--- src/rtl/car_slot_pkg.sv ---
// ---------------------------------------------------------------------------
// car_slot_pkg
// Shared types and helpers for the car slot writer.
//   state_t      : writer FSM states.
//   field_t      : which per-car register is being addressed.
//   car_cmd_t    : one queued car update (index, x, y, ctrl).
//   REG_BANK_BIT : slot address bit that selects the register bank.
//   car_offset() : register offset of car n, field f (x=3n+1, y=3n+2,
//                  ctrl=3n+3); offset 0 is the bypass register.
// ---------------------------------------------------------------------------
package car_slot_pkg;

    typedef enum logic [2:0] {
        IDLE    = 3'd0,
        WAIT_VB = 3'd1,
        WR_X    = 3'd2,
        WR_Y    = 3'd3,
        WR_CTRL = 3'd4
    } state_t;

    typedef enum logic [1:0] {
        FLD_X    = 2'd0,
        FLD_Y    = 2'd1,
        FLD_CTRL = 2'd2
    } field_t;

    typedef struct packed {
        logic [4:0]  idx;
        logic [10:0] x;
        logic [10:0] y;
        logic [3:0]  ctrl;
    } car_cmd_t;

    localparam int REG_BANK_BIT = 13;

    // Only called with in-range indices, so the 6-bit result never wraps.
    function automatic logic [5:0] car_offset(input logic [4:0] n, input field_t f);
        return 6'(n) * 6'd3 + 6'(f) + 6'd1;
    endfunction

endpackage

--- src/rtl/car_slot_writer_if.sv ---
// ---------------------------------------------------------------------------
// car_slot_writer_if
// Groups the command handshake and the video-slot write bus.
//   cmd_valid/cmd_ready     : command handshake
//   cmd_idx/cmd_x/cmd_y/cmd_ctrl : command payload
//   cs/write/addr/wr_data   : video-slot write port
// Modports: slave = the writer, master = the command source / slot observer.
// ---------------------------------------------------------------------------
interface car_slot_writer_if;
    logic        cmd_valid;
    logic        cmd_ready;
    logic [4:0]  cmd_idx;
    logic [10:0] cmd_x;
    logic [10:0] cmd_y;
    logic [3:0]  cmd_ctrl;
    logic        cs;
    logic        write;
    logic [13:0] addr;
    logic [31:0] wr_data;

    modport slave (
        input  cmd_valid, cmd_idx, cmd_x, cmd_y, cmd_ctrl,
        output cmd_ready, cs, write, addr, wr_data
    );

    modport master (
        output cmd_valid, cmd_idx, cmd_x, cmd_y, cmd_ctrl,
        input  cmd_ready, cs, write, addr, wr_data
    );
endinterface

--- src/rtl/car_cmd_fifo.sv ---
// ---------------------------------------------------------------------------
// car_cmd_fifo
// Synchronous FIFO of car_cmd_t entries.
//   clk, reset_n : clock, synchronous active-low reset (empties the FIFO)
//   push, din    : write request and entry
//   pop          : remove head entry
//   full, empty  : occupancy flags from the registered count
//   head         : oldest entry
//   multi        : at least two entries held
//   second_idx   : car index of the entry behind the head
// A push while full is still accepted when a pop happens in the same cycle.
// ---------------------------------------------------------------------------
module car_cmd_fifo
    import car_slot_pkg::*;
#(
    parameter int DEPTH = 4
) (
    input  logic       clk,
    input  logic       reset_n,
    input  logic       push,
    input  car_cmd_t   din,
    input  logic       pop,
    output logic       full,
    output logic       empty,
    output car_cmd_t   head,
    output logic       multi,
    output logic [4:0] second_idx
);
    localparam int AW = $clog2(DEPTH);
    localparam logic [AW:0] FULL_CNT = (AW+1)'(DEPTH);

    car_cmd_t        mem [DEPTH];
    logic [AW-1:0]   wptr;
    logic [AW-1:0]   rptr;
    logic [AW-1:0]   rptr_p1;
    logic [AW:0]     count;
    logic            do_push;
    logic            do_pop;

    assign do_pop  = pop && !empty;
    assign do_push = push && (!full || do_pop);
    assign rptr_p1 = rptr + 1'b1;

    always_ff @(posedge clk) begin
        if (!reset_n) begin
            wptr  <= '0;
            rptr  <= '0;
            count <= '0;
        end else begin
            if (do_push) wptr <= wptr + 1'b1;
            if (do_pop)  rptr <= rptr + 1'b1;
            case ({do_push, do_pop})
                2'b10:   count <= count + 1'b1;
                2'b01:   count <= count - 1'b1;
                default: count <= count;
            endcase
        end
    end

    always_ff @(posedge clk) begin
        if (do_push) mem[wptr] <= din;
    end

    assign full       = (count == FULL_CNT);
    assign empty      = (count == '0);
    assign multi      = (count > (AW+1)'(1));
    assign head       = mem[rptr];
    assign second_idx = mem[rptr_p1].idx;
endmodule

--- src/rtl/car_slot_writer.sv ---
// ---------------------------------------------------------------------------
// car_slot_writer
// Queues car sprite updates and writes each car's x, y and ctrl registers
// into the video slot register bank during vertical blank.
//   clk, reset_n : clock, synchronous active-low reset
//   y            : current line number from the video sync core
//   bus          : command handshake + slot write port (slave modport)
//   busy         : FIFO non-empty or a car update in flight
//   err_idx      : one-cycle pulse when an out-of-range car index is dropped
// Build option: CAR_WR_VBLANK_GATE_EN defined gates writes to lines
// y >= V_ACTIVE; undefined treats vblank as always true and ignores y.
// ---------------------------------------------------------------------------
module car_slot_writer
    import car_slot_pkg::*;
#(
    parameter int FIFO_DEPTH = 4,
    parameter int NUM_CARS   = 20,
    parameter int V_ACTIVE   = 480
) (
    input  logic               clk,
    input  logic               reset_n,
    input  logic [10:0]        y,
    car_slot_writer_if.slave   bus,
    output logic               busy,
    output logic               err_idx
);
    state_t      state;
    state_t      state_nxt;
    car_cmd_t    cmd_in;
    car_cmd_t    head;
    logic        fifo_full;
    logic        fifo_empty;
    logic        fifo_multi;
    logic        fifo_pop;
    logic [4:0]  second_idx;
    logic        vblank;
    logic        head_ok;
    logic        second_ok;
    logic        wr_en;
    field_t      fld;
    logic [10:0] wr_field;

`ifdef CAR_WR_VBLANK_GATE_EN
    localparam logic [10:0] V_ACT = 11'(V_ACTIVE);
    assign vblank = (y >= V_ACT);
`else
    logic unused_y;
    assign unused_y = ^y;
    assign vblank   = 1'b1;
`endif

    assign cmd_in = '{idx: bus.cmd_idx, x: bus.cmd_x, y: bus.cmd_y, ctrl: bus.cmd_ctrl};

    // Ready reflects only the registered occupancy; a push on a full FIFO
    // still lands when the FIFO pops in the same cycle.
    assign bus.cmd_ready = !fifo_full;

    car_cmd_fifo #(.DEPTH(FIFO_DEPTH)) u_fifo (
        .clk        (clk),
        .reset_n    (reset_n),
        .push       (bus.cmd_valid),
        .din        (cmd_in),
        .pop        (fifo_pop),
        .full       (fifo_full),
        .empty      (fifo_empty),
        .head       (head),
        .multi      (fifo_multi),
        .second_idx (second_idx)
    );

    assign head_ok   = (32'(head.idx) < 32'(NUM_CARS));
    assign second_ok = (32'(second_idx) < 32'(NUM_CARS));

    always_ff @(posedge clk) begin
        if (!reset_n) state <= IDLE;
        else          state <= state_nxt;
    end

    always_comb begin
        state_nxt = state;
        fifo_pop  = 1'b0;
        err_idx   = 1'b0;
        wr_en     = 1'b0;
        fld       = FLD_X;
        wr_field  = '0;
        case (state)
            IDLE: begin
                if (!fifo_empty) state_nxt = WAIT_VB;
            end
            WAIT_VB: begin
                if (fifo_empty) begin
                    state_nxt = IDLE;
                end else if (!head_ok) begin
                    // Bad index: drop it without touching the slot.
                    fifo_pop  = 1'b1;
                    err_idx   = 1'b1;
                    state_nxt = IDLE;
                end else if (vblank) begin
                    state_nxt = WR_X;
                end
            end
            WR_X: begin
                wr_en     = 1'b1;
                fld       = FLD_X;
                wr_field  = head.x;
                state_nxt = WR_Y;
            end
            WR_Y: begin
                wr_en     = 1'b1;
                fld       = FLD_Y;
                wr_field  = head.y;
                state_nxt = WR_CTRL;
            end
            WR_CTRL: begin
                wr_en    = 1'b1;
                fld      = FLD_CTRL;
                wr_field = {7'b0, head.ctrl};
                fifo_pop = 1'b1;
                // Chain straight into the next car only when it is known good;
                // a bad next index goes through WAIT_VB to be flagged.
                if (fifo_multi && vblank && second_ok) state_nxt = WR_X;
                else                                   state_nxt = IDLE;
            end
            default: state_nxt = IDLE;
        endcase
    end

    always_comb begin
        bus.cs      = 1'b0;
        bus.write   = 1'b0;
        bus.addr    = '0;
        bus.wr_data = '0;
        if (wr_en) begin
            bus.cs                 = 1'b1;
            bus.write              = 1'b1;
            bus.addr[REG_BANK_BIT] = 1'b1;
            bus.addr[5:0]          = car_offset(head.idx, fld);
            bus.wr_data            = {21'b0, wr_field};
        end
    end

    assign busy = !fifo_empty || (state == WR_X) || (state == WR_Y) || (state == WR_CTRL);
endmodule

--- src/flat_wrapper.sv ---
// flat-port wrapper written by rule: the top's interface ports become plain ports
module car_slot_writer_flat import car_slot_pkg::*;
#(
    parameter int FIFO_DEPTH = 4,
    parameter int NUM_CARS   = 20,
    parameter int V_ACTIVE   = 480
)
  (clk, reset_n, y, busy, err_idx, bus_cmd_valid, bus_cmd_idx, bus_cmd_x, bus_cmd_y, bus_cmd_ctrl, bus_cmd_ready, bus_cs, bus_write, bus_addr, bus_wr_data);
  car_slot_writer_if bus_i ();
  input  logic clk;
  input  logic reset_n;
  input  logic [10:0] y;
  output logic busy;
  output logic err_idx;
  input wire logic [$bits(bus_i.cmd_valid)-1:0] bus_cmd_valid;
  input wire logic [$bits(bus_i.cmd_idx)-1:0] bus_cmd_idx;
  input wire logic [$bits(bus_i.cmd_x)-1:0] bus_cmd_x;
  input wire logic [$bits(bus_i.cmd_y)-1:0] bus_cmd_y;
  input wire logic [$bits(bus_i.cmd_ctrl)-1:0] bus_cmd_ctrl;
  output wire logic [$bits(bus_i.cmd_ready)-1:0] bus_cmd_ready;
  output wire logic [$bits(bus_i.cs)-1:0] bus_cs;
  output wire logic [$bits(bus_i.write)-1:0] bus_write;
  output wire logic [$bits(bus_i.addr)-1:0] bus_addr;
  output wire logic [$bits(bus_i.wr_data)-1:0] bus_wr_data;
  assign bus_i.cmd_valid = bus_cmd_valid;
  assign bus_i.cmd_idx = bus_cmd_idx;
  assign bus_i.cmd_x = bus_cmd_x;
  assign bus_i.cmd_y = bus_cmd_y;
  assign bus_i.cmd_ctrl = bus_cmd_ctrl;
  assign bus_cmd_ready = bus_i.cmd_ready;
  assign bus_cs = bus_i.cs;
  assign bus_write = bus_i.write;
  assign bus_addr = bus_i.addr;
  assign bus_wr_data = bus_i.wr_data;
  car_slot_writer #(.FIFO_DEPTH(FIFO_DEPTH), .NUM_CARS(NUM_CARS), .V_ACTIVE(V_ACTIVE)) u_core (.clk(clk), .reset_n(reset_n), .y(y), .bus(bus_i), .busy(busy), .err_idx(err_idx));
endmodule
--- config.mk ---
export PLATFORM = asap7
export DESIGN_NAME = car_slot_writer_flat
export DESIGN_NICKNAME = d
export VERILOG_FILES = /design/src/rtl/car_slot_pkg.sv /design/src/rtl/car_slot_writer_if.sv /design/src/rtl/car_cmd_fifo.sv /design/src/rtl/car_slot_writer.sv /design/src/flat_wrapper.sv
export SDC_FILE = /design/constraint.sdc
export NUM_CORES = 1
export LEC_CHECK = 0
export ABC_AREA = 1
export ABC_CLOCK_PERIOD_IN_PS = 666
export CORE_UTILIZATION = 45
export CORNER = BC
export DETAILED_ROUTE_END_ITERATION = 8
export DONT_BUFFER_PORTS = 1
export GPL_ROUTABILITY_DRIVEN = 0
export GPL_TIMING_DRIVEN = 0
export PLACE_DENSITY = 0.65
export REMOVE_ABC_BUFFERS = 1
export SLEW_MARGIN = 20
export SYNTH_ARGS = -nofsm -noshare
export SYNTH_HDL_FRONTEND = slang
export SYNTH_SLANG_ARGS = --single-unit
--- constraint.sdc ---
# times in ps, capacitances in fF
create_clock -name clk -period 666 [get_ports clk]
set_clock_uncertainty 5 [all_clocks]
set_input_delay 33.3 -clock clk [delete_from_list [all_inputs] [get_ports clk]]
set_output_delay 33.3 -clock clk [all_outputs]
set_load 0.5 [all_outputs]
==> impl_results.md, run 1 <==
- Vias in the first global route: 6542
- Initial drt markers: 120
- Crit share post-route: 70.9%
- Max Cap Violations: 0
- Part of the Yosys area used for sequential elements: 39.2%
- H-tree levels: 4
- R2R depth: 12
- Critical R2R Capture: u_core.u_fifo.mem[3][25]$_DFFE_PP_
- RSZ-0062 raised after global routing: false
- M3 WL: 828 µm
- Worst slack at placement: 235 ps
- CTS Hold Buffers Added: 133
- Worst-margin pin slew: 226 ps
- Buffers on Ports: 0
- Core region area: 222 µm²
- R2R Setup Slk: 217 ps
- Post-CTS sizing: 0
- Share of cells above drive strength 1: 34.6%
- CTS sink count: 136
- GR M2 Demand/Resource: 18.5%
- Longest Clk Path Bufs: 2
- Final net count: 987
- Final WS setup: 194 ps
- Fmax: 2120 MHz
- Post-layout instance area: 116 µm²
- Flop and latch count out of synthesis: 136
- Clk pin slew, worst setup/hold paths: 13 ps
- Leak Pwr: 72.6 nW
- Synth-to-layout area growth: 14.7%
- Worst Setup End Kind: primary output
- CP Data Required Time: 628 ps
- Seq. cell area: 39.7 µm²
- HP Class: primary input to register
- Final slew viol count: 0
- Antenna diodes: 0
- VDD IR max: 0.00285 V
- Grt total ovfl: 0
- Vias per std cell: 6.39
- Area of the multi-input gates: 50.4 µm²
- Placed Instance Area: 99.9 µm²
- Hold Path Cell Cnt: 5
- CTS tree: done
- Starting Density: 45.6%
- Ys async rst share: 0%
- Crit Path Max Fanout: 55
- Wirelength per Cell: 1.68 µm
- Primary FF master, synth: DFFHQNx1
- Die Ht: 17.0 µm
- Row count: 55
- Post-CTS setup buffer count: 0
- Clock root buffer: BUFx4
- M3 Use GR: 15.5%
- CP max stage cell: DFFHQNx2
- Die Area: 289 µm²
- Largest net degree at the start of global routing: 64
- Mapped cell area: 101 µm²
- Status: completed
- Worst-Skew Late Latency: 65 ps
- First-pass DRT Iterations: 4
- I/O pins: 96
- First-pass GRT wire length: 2970 µm
- Die X-Extent: 17.0 µm
- Estimated wirelength of the detail-placed design: 1040 µm
- Crit path top cell by count: AO21x1
- M4 Resource Use GR: 2.53%
- Number of antenna-violating nets in the routed design: 0
- Post-Syn Instances: 836
- Setup TNS: 0 ps
- Crit-path max cell delay: 67 ps
- Cells along the critical path: BUFx16f > INVx8 > AO21x1 > AO21x1 > NAND2x1 > FAx1 > INVx1 > NAND2x1 > FAx1 > INVx1 > NOR2x1 > AO21x1 > XNOR2x2 > NOR2x1
- Routed WL: 1790 µm
- Most Crowded Layer GR: M2
- Most frequent cells in the layout: 135 x DFFHQNx1, 135 x BUFx2, 132 x OA21x2
- Power Dens Cells: 10300 nW/µm²
- M4 wire length: 98 µm
- DRC viols: 0
- CTS buffer count: 17
- # fillers: 1224
- Critical path class: register to primary output
- Fin crit period: 472 ps
- GRT Util Overall: 7.94%
- Synth cell types: 30
- Routed via count: 6790
- Slew margin rel.: 29.3%
- Yosys warnings: 1
- Hold Startpoint: bus_cmd_x[9]
- CP delay by family, top: buffers and inverters
- Hold Path End: u_core.u_fifo.mem[2][24]$_DFFE_PP_
- M2 Wirelength: 802 µm
- Setup violations, final: 0
- Crit path DAT: 434 ps
- CP Buf/Inv Count: 4
- Fin. Hold Viols: 0
- Startpoint Class: register
- Cell depth of the worst setup path: 14
- Avg Cell Area, Syn: 0.121 µm²
[cells in the mapped netlist (2+ instances only)]
cell / instances / area share (%)
OAI22x1: 4 / 0.58
OR4x1: 2 / 0.20
OA211x2: 3 / 0.35
OA21x2: 132 / 13
BUFx3: 7 / 0.60
NAND2x1: 92 / 8.0
AOI21x1: 32 / 3.7
BUFx6f: 8 / 1.2
AO21x1: 104 / 9.0
XOR2x2: 5 / 0.79
DFFHQNx1: 136 / 39
AND2x2: 6 / 0.52
AND3x1: 16 / 1.4
INVx1: 102 / 4.4
NOR2x1: 84 / 7.3
OAI21x1: 13 / 1.5
NAND2x2: 4 / 0.58
FAx1: 2 / 0.40
BUFx2: 62 / 4.5
OR3x1: 5 / 0.43
NOR2x2: 8 / 1.2
[worst reg2reg max path, stage delays in order, from the launching register on]
cell,delay [ps]
DFFHQNx2,68
BUFx16f,30
INVx8,35
NOR2x2,33
NOR2x1,15
NOR2x2,16
OAI21x1,16
OAI21x1,13
OAI21x1,28
NOR2x2,21
NAND2x2,94
OA21x2,52
BUFx2,14
[how the worst max path moves through the flow]
stage | startpoint | endpoint | slack, ps
2_1_floorplan | register | bus_addr[4] | 158
3_3_place_gp | register | u_core.u_fifo.mem[3][11]$_DFFE_PP_ | 54
3_5_place_dp | register | u_core.u_fifo.mem[3][11]$_DFFE_PP_ | 235
4_1_cts | register | bus_addr[4] | 199
5_1_grt | register | bus_addr[4] | 174
6_report | register | bus_addr[4] | 194
[state kept, by name, indices dropped and copies added (netlist names), named ones only]
name,count
u_core.u_fifo.rptr,2
u_core.state,3
u_core.u_fifo.mem,124
u_core.u_fifo.count,3
u_core.u_fifo.wptr,2
[report_power, final]
group | switching, mW | internal [mW] | leakage [nW] | total (mW)
clock | 0.139 | 0.256 | 6.21 | 0.395
sequential | 0.0529 | 0.452 | 20.6 | 0.505
combinational | 0.131 | 0.164 | 45.9 | 0.295
total | 0.323 | 0.871 | 72.6 | 1.19
[kinds of logic (layout without fill, tap and decap cells)]
group                      count (synthesis)  after routing  share of synthesized area [%]
buffers and inverters                    182            272                           11.0
adders and majority gates                  2              2                          0.403
AOI/OAI and AO/OA                        290            290                           28.7
DFF                                      136            136                           39.2
and+or+nand+nor                          219            219                           19.7
other                                      1             28                         0.0432
xor gates and xnor gates                   6              6                          0.951
[area by class of cell]
type                            count  share of cell area (%)
Tie cell                           28                    1.05
Clock inverter                      7                   0.628
Multi-Input combinational cell    517                    43.4
Tap cell                          110                    2.76
Inverter                          104                    4.04
Timing Repair Buffer              136                    8.96
Sequential cell                   136                    34.2
Clock buffer                       25                    4.97
[routing by layer]
metal  up-vias  share of wire, %
M7           -                 0
M6           0                 0
M5           0               3.4
M4          72               5.5
M3         227                46
M2        3651                45
M1        2840                 -
[per-stage QoR]
stage / hold WS (ps) / utilization [%] / std cells / power, mW
after CTS: 0.404 / 52.2 / 1062 / 1.20
after global routing: 1.31 / 52.3 / 1063 / 1.23
after global placement: 28.7 / 44.7 / 895 / 0.774
after detailed placement: 29.4 / 45.0 / 897 / 0.776
final: 2.40 / 52.3 / 1063 / 1.19
after floorplan: 27.4 / - / 785 / 0.755
(Power assumes the default switching activity.)
==> inputs of run 2 (changes only) <==
--- a/config.mk
+++ b/config.mk
@@ -5,8 +5,8 @@
 export SDC_FILE = /design/constraint.sdc
 export NUM_CORES = 1
 export LEC_CHECK = 0
-export ABC_AREA = 1
-export ABC_CLOCK_PERIOD_IN_PS = 666
+export ABC_AREA = 0
+export ABC_CLOCK_PERIOD_IN_PS = 480
 export CORE_UTILIZATION = 45
 export CORNER = BC
 export DETAILED_ROUTE_END_ITERATION = 8
==> constraint.sdc (replaced) <==
# times in ps, capacitances in fF
create_clock -name clk -period 480 [get_ports clk]
set_clock_uncertainty 5 [all_clocks]
set_input_delay 24 -clock clk [delete_from_list [all_inputs] [get_ports clk]]
set_output_delay 24 -clock clk [all_outputs]
set_load 0.5 [all_outputs]
==> run 2 against run 1 <==
Routed wire length increased by 8.1%. Count of clock-buffer cells in the layout rose by 1. Sequential share of layout area is 0.80 points lower. Total power up 68%. Non-clock buffer count increased by 59. Critical path depth is 3 lower. Worst hold slack improved by 0.26 ps. Combinational power grew 120%. First-iteration DRC count is 11% higher. Core utilization up 1.1 points. Design area is 2.5% higher. Via count increased by 3.9%. Largest cell class unchanged. Highest routed layer unchanged.
==> impl_results.md, run 2 <==
- Part of the Yosys area used for sequential elements: 38.8% (-0.37 points)
- Flop and latch count out of synthesis: 136 (unchanged)
- Die X-Extent: 17.1 µm (+0.42%)
- CP Buf/Inv Count: 2 (-2)
- First-pass DRT Iterations: 4 (unchanged)
- Core Util, Final: 53.4% (+1.1 points)
- Synth cell types: 33 (+10%)
- Most Crowded Layer GR: M2
- CP Data Required Time: 451 ps (-177 ps)
- Routed WL: 1940 µm (+8.1%)
- Hold_ws: 2.65 ps (+0.257 ps)
- Placed Instance Area: 99.5 µm² (-0.39%)
- Vias in the first global route: 6969 (+6.5%)
- Row count: 55 (unchanged)
- Clk pin slew, worst setup/hold paths: 11 ps (-2 ps)
- Post-layout instance area: 119 µm² (+2.5%)
- Crit-path max cell delay: 67 ps (about the same)
- Largest registers: u_core.u_fifo.mem x124, u_core.state x3, u_core.u_fifo.count x3
- Leak Pwr: 74.4 nW (+2.4%)
- Synth-to-layout area growth: 16.5%
- Worst-margin pin slew: 246 ps (+19.8 ps)
- CP delay by family, top: compound AO/OA/AOI/OAI gates
- Crit Path Max Fanout: 31 (-44%)
- Most frequent cells in the layout: 189 x BUFx2, 141 x NOR2x1, 134 x DFFHQNx1
- HP Class: primary input to register
- Crit path top cell by count: AO21x1
- Hold Path Cell Cnt: 4 (-1)
- Final net count: 1005 (+1.8%)
- Estimated wirelength of the detail-placed design: 1200 µm (+16%)
- Number of antenna-violating nets in the routed design: 0 (unchanged)
- Starting Density: 45.8% (+0.27 points)
- First-pass GRT wire length: 3180 µm (+7.1%)
- Cells along the critical path: INVx3 > OA211x2 > AO21x1 > FAx1 > AO21x1 > FAx1 > INVx1 > AND3x1 > AO21x1 > XNOR2x2 > AND2x2
- RSZ-0062 raised after global routing: false
- Worst Setup End Kind: primary output
- Die Area: 291 µm² (+0.85%)
- Antenna diodes: 0 (unchanged)
- Area contributors post-synth: DFFHQNx1 39%, NOR2x1 12%, AO21x2 11%
- Post-Syn Instances: 802 (-4.1%)
- I/O pins: 96 (unchanged)
- Worst-Skew Late Latency: 62 ps (-4 ps)
- Total power: 2.01 mW (+68%)
- Die Ht: 17.1 µm (+0.42%)
- Critical path class: register to primary output
- Initial drt markers: 133 (+11%)
- Ys async rst share: 0% (unchanged)
- Commonest cells post-synth: 141 x NOR2x1, 136 x DFFHQNx1, 115 x AO21x2
- Reg with most FFs: u_core.u_fifo.mem
- M3 Use GR: 17.9% (+2.4 points)
- CTS tree: done
- Mapped cell area: 102 µm² (+0.97%)
- Core region area: 223 µm² (+0.36%)
- CP max stage cell: DFFHQNx3
- DRC viols: 0 (unchanged)
- Fin crit period: 463 ps
- Max FFs per register: 124 (unchanged)
- Routed via count: 7054 (+3.9%)
- Crit share post-route: 96.4%
- Status: completed
- Most common cell in the synthesized netlist: NOR2x1
- CTS sink count: 136 (unchanged)
- R2R depth: 7 (-5)
- Share of cells above drive strength 1: 46.3% (+12 points)
- Crit path DAT: 434 ps (about the same)
- Final slew viol count: 0 (unchanged)
- Setup TNS: 0 ps (unchanged)
- Grt total ovfl: 0 (unchanged)
- Setup violations, final: 0 (unchanged)
- VDD IR max: 0.00466 V (+63%)
- Top cell type's share of synthesized area: 38.8% (-0.37 points)
- Power Dens Cells: 16900 nW/µm² (+64%)
- Buffers on Ports: 0 (unchanged)
- Max Cap Violations: 0 (unchanged)
- Avg Cell Area, Syn: 0.127 µm² (+5.2%)
- Fin. Hold Viols: 0 (unchanged)
- Most common cell after layout, fill and taps aside: BUFx2
- Clock root buffer: BUFx4
- Yosys warnings: 1 (unchanged)
- Longest Clk Path Bufs: 2 (unchanged)
- GR M2 Demand/Resource: 18.1% (-0.43 points)
- Vias per std cell: 6.53 (+2.2%)
- CTS buffer count: 17 (unchanged)
- Slew margin rel.: 23.2% (-6.2 points)
- Cell taking the most area after synthesis: DFFHQNx1
- Cell depth of the worst setup path: 11 (-3)
- M4 Resource Use GR: 2.88% (+0.35 points)
- Wirelength per Cell: 1.79 µm (+6.3%)
- GRT Util Overall: 8.41% (+0.48 points)
- Primary FF master, synth: DFFHQNx1
- H-tree levels: 4 (unchanged)
- Fmax: 2160 MHz
- Startpoint Class: register
- Largest net degree at the start of global routing: 64 (unchanged)
run 2: worst paths after layout:
| path | start | endpoint | slack [ps] |
|---|---|---|---|
| setup reg to reg | register | u_core.u_fifo.mem[1][25]$_DFFE_PP_ | 85 |
| setup / recovery | register | bus_addr[4] | 17 |
| hold reg to reg | u_core.u_fifo.mem[1][5]$_DFFE_PP_ | u_core.u_fifo.mem[1][5]$_DFFE_PP_ | 43 |
| hold / removal | bus_cmd_y[3] | u_core.u_fifo.mem[0][7]$_DFFE_PP_ | 3 |
run 2: area by class of cell:
class / instances / area, µm²
Clock buffer: 26 / 5.25
Clock inverter: 6 / 0.554
Fill cell: 1099 / 104
Inverter: 77 / 3.40
Multi-Input combinational cell: 503 / 49.4
Sequential cell: 136 / 39.7
Tap cell: 110 / 3.21
Tie cell: 28 / 1.22
Timing Repair Buffer: 195 / 16.3
run 2: cells by family (layout without fill, tap and decap cells):
kind of cell / Yosys count / after routing / synth area share, %
AOI/OAI and AO/OA: 250 / 250 / 25.5
and+or+nand+nor: 242 / 242 / 21.0
buffers and inverters: 162 / 304 / 12.9
DFF: 136 / 136 / 38.8
xor gates and xnor gates: 8 / 8 / 1.26
adders and majority gates: 3 / 3 / 0.528
other: 1 / 28 / 0.0428
run 2: metrics by stage:
stage / instances / setup slack (ps)
5_1_grt: 1081 / 1.25
3_5_place_dp: 862 / -61.0
4_1_cts: 1075 / 15.6
6_report: 1081 / 17.1
3_3_place_gp: 854 / -258
2_1_floorplan: 744 / -163
run 2: repair_timing:
| item | 4_1_cts | 5_1_grt |
|---|---|---|
| endpoints found under the setup margin | 61 | 0 |
| gates resized for setup | 4 | 0 |
| hold buffers | 180 | 6 |
| setup buffers | 1 | 0 |
| endpoints found under the hold margin | 136 | 13 |
run 2: where the power goes:
group / switching (mW) / internal (mW) / total, mW
Sequential: 0.139 / 0.729 / 0.868
Combinational: 0.233 / 0.415 / 0.647
Clock: 0.183 / 0.311 / 0.494
Total: 0.555 / 1.45 / 2.01
run 2: layer usage:
metal / vias to the layer above / wire length, µm
M1: 2882 / -
M2: 3797 / 758
M3: 318 / 979
M4: 57 / 150
M5: 0 / 47
M6: 0 / 0
M7: - / 0
run 2: worst min-delay path, delay by kind of cell:
family                 cells  cell delay (ps)
AOI/OAI and AO/OA          1               18
buffers and inverters      3               38
==> inputs of run 3 (changes only) <==
--- a/config.mk
+++ b/config.mk
@@ -6,7 +6,7 @@
 export NUM_CORES = 1
 export LEC_CHECK = 0
 export ABC_AREA = 0
-export ABC_CLOCK_PERIOD_IN_PS = 480
+export ABC_CLOCK_PERIOD_IN_PS = 450
 export CORE_UTILIZATION = 45
 export CORNER = BC
 export DETAILED_ROUTE_END_ITERATION = 8
==> constraint.sdc (replaced) <==
# times in ps, capacitances in fF
create_clock -name clk -period 450 [get_ports clk]
set_clock_uncertainty 5 [all_clocks]
set_input_delay 22.5 -clock clk [delete_from_list [all_inputs] [get_ports clk]]
set_output_delay 22.5 -clock clk [all_outputs]
set_load 0.5 [all_outputs]
==> run 3 against run 2 <==
Clock power up 6.7%. Sequential share of layout area down 0.23 points. Routed wire length up 0.31%. Sequential power up 6.7%. Design area up 0.70%. First-iteration DRC count down 9.0%. Critical path depth unchanged. Via count up 1.1%. Cell count up 0.93%. Core utilization up 0.37 points. Largest cell class unchanged.
==> impl_results.md, run 3 (synthesis gave the netlist of run 2 again) <==
- Status: completed
- CTS tree: done
- Routed via count: 7133 (+1.1%)
- Worst Setup End Kind: primary output
- Crit share post-route: 95.2%
- Setup violations, final: 0 (unchanged)
- Critical R2R Capture: u_core.u_fifo.mem[1][25]$_DFFE_PP_
- Buffers on Ports: 0 (unchanged)
- Startpoint Class: register
- Comb power frac: 32.5% (+0.3 points)
- Max Cap Violations: 0 (unchanged)
- Final Non-Filler Cells: 1091 (+0.93%)
- Final WS setup: 21.5 ps (+4.34 ps)
- Crit Path Max Fanout: 31 (unchanged)
- DP Cell Count: 862 (unchanged)
- Row count: 55 (unchanged)
- P_sw: 0.594 mW (+7.1%)
- Largest net degree at the start of global routing: 64 (unchanged)
- CTS sink count: 136 (unchanged)
- GRT Util Overall: 8.40% (about the same)
- Core region area: 223 µm² (unchanged)
- First-pass GRT wire length: 3180 µm (about the same)
- Grt total ovfl: 0 (unchanged)
- Most common cell after layout, fill and taps aside: BUFx2
- Fmax: 2330 MHz
- Cell Int Power: 1.56 mW (+7.1%)
- Share of cells above drive strength 1: 46.9% (+0.55 points)
- Die Ht: 17.1 µm (unchanged)
- Starting Density: 45.8% (unchanged)
- Vias per std cell: 6.54 (+0.19%)
- Power share of the sequential group: 43.0% (-0.2 points)
- Final slew viol count: 0 (unchanged)
- CP Buf/Inv Count: 2 (unchanged)
- Cells along the critical path: INVx4 > OA211x2 > AO21x1 > FAx1 > AO21x1 > FAx1 > INVx1 > AND3x1 > AO21x1 > XNOR2x2 > AND2x2
- First-pass DRT Iterations: 4 (unchanged)
- Die X-Extent: 17.1 µm (unchanged)
- Fin crit period: 429 ps
- Initial drt markers: 121 (-9.0%)
- Final net count: 1015 (+1.0%)
- Max FFs per register: 124 (unchanged)
- Worst-margin pin slew: 248 ps (+2.46 ps)
- Total power: 2.15 mW (+7.1%)
- Crit path DAT: 401 ps (-33 ps)
- Power Dens Cells: 18000 nW/µm² (+6.4%)
- Worst slack at placement: -89.5 ps (-28.5 ps)
- Vias in the first global route: 6975 (+0.086%)
- Sw Ratio: 27.6% (about the same)
- Hold Startpoint: reset_n
- Reg with most FFs: u_core.u_fifo.mem
- # fillers: 1097 (-0.18%)
- Antenna diodes: 0 (unchanged)
- Post-layout instance area: 120 µm² (+0.70%)
- Placed Instance Area: 99.5 µm² (unchanged)
- R2R depth: 9 (+2)
- Crit path top cell by count: AO21x1
- Clock power frac: 24.5% (about the same)
- VDD IR max: 0.00498 V (+6.9%)
- Wirelength per Cell: 1.78 µm (-0.61%)
- CP max stage cell: FAx1
- R2R Setup Slk: 74 ps (-10 ps)
- Crit-path max cell delay: 57 ps (-10 ps)
- Core Util, Final: 53.8% (+0.37 points)
- Hold Path End: u_core.state[0]$_SDFFE_PN0P_
- Estimated wirelength of the detail-placed design: 1200 µm (unchanged)
- DRC viols: 0 (unchanged)
- Largest registers: u_core.u_fifo.mem x124, u_core.state x3, u_core.u_fifo.count x3
- RSZ-0062 raised after global routing: false
- Hold_ws: 5.52 ps (+2.87 ps)
- Longest Clk Path Bufs: 2 (unchanged)
- Die Area: 291 µm² (unchanged)
- HP Class: primary input to register
- Number of antenna-violating nets in the routed design: 0 (unchanged)
- Leak Pwr: 75.2 nW (+1.1%)
- CTS buffer count: 17 (unchanged)
- Slew margin rel.: 22.4% (-0.77 points)
- Worst-Skew Late Latency: 62 ps (about the same)
- Routed WL: 1940 µm (+0.31%)
- CP delay by family, top: compound AO/OA/AOI/OAI gates
- Hold Path Cell Cnt: 5 (+1)
- Fin. Hold Viols: 0 (unchanged)
- Setup TNS: 0 ps (unchanged)
- CP Data Required Time: 423 ps (-29 ps)
- Clk pin slew, worst setup/hold paths: 11 ps (about the same)
- Synth-to-layout area growth: 17.3%
- I/O pins: 96 (unchanged)
- H-tree levels: 4 (unchanged)
- Clock root buffer: BUFx4
- Critical path class: register to primary output
- Most frequent cells in the layout: 197 x BUFx2, 141 x NOR2x1, 134 x DFFHQNx1
[run 3: cell count changes in the layout (fill, tap and decap cells not counted)]
cell and change:
BUFx2 +8, BUFx3 +1, BUFx6f +1, INVx3 -1
INVx4 +1
[run 3: power by group through the flow]
| stage | logic, mW | clock network, mW | registers, mW |
|---|---|---|---|
| final | 0.700 | 0.527 | 0.926 |
| after detailed placement | 0.573 | 0 | 0.940 |
| after global placement | 0.565 | 0 | 0.935 |
| after CTS | 0.689 | 0.531 | 0.926 |
| after global routing | 0.734 | 0.545 | 0.937 |
| after floorplan | 0.537 | 0 | 0.925 |
[run 3: worst reg2reg max path: stages, from the launching register on]
cell and delay, ps:
DFFHQNx3 70, BUFx6f 30, NAND2x1 10, OA211x2 24, OA211x2 20, AO21x2 23, AND3x2 101, NOR2x1 52
AO21x2 23, BUFx2 15
[run 3: routing by layer]
metal,vias to the layer above,global-route usage (%),part of all wire [%],routed length (µm)
M7,-,0,0,0
M6,0,0,0,0
M2,3850,18.1,39,761
M5,0,1.99,2.3,45
M4,54,2.88,7.9,153
M3,327,17.8,51,982
M1,2902,-,-,-
[run 3: repair_timing]
item	CTS	global route
endpoints found under the hold margin	136	16
hold buffers	180	14
gates resized for setup	5	0
endpoints found under the setup margin	101	2
setup buffers	2	1
[run 3: cell type report]
class | count | area, µm² | area share [%]
Clock buffer | 26 | 5.25 | 4.38
Clock inverter | 6 | 0.554 | 0.462
Inverter | 77 | 3.41 | 2.85
Multi-Input combinational cell | 503 | 49.4 | 41.2
Sequential cell | 136 | 39.7 | 33.1
Tap cell | 110 | 3.21 | 2.68
Tie cell | 28 | 1.22 | 1.02
Timing Repair Buffer | 205 | 17.1 | 14.3
[run 3: worst max-delay path by stage]
| stage | endpoint | cells past startpoint |
|---|---|---|
| final | bus_addr[4] | 11 |
| after global routing | bus_addr[4] | 11 |
| after CTS | bus_addr[4] | 10 |
| after detailed placement | bus_addr[4] | 11 |
| after global placement | u_core.u_fifo.mem[0][12]$_DFFE_PP_ | 5 |
| after floorplan | u_core.u_fifo.mem[3][10]$_DFFE_PP_ | 5 |
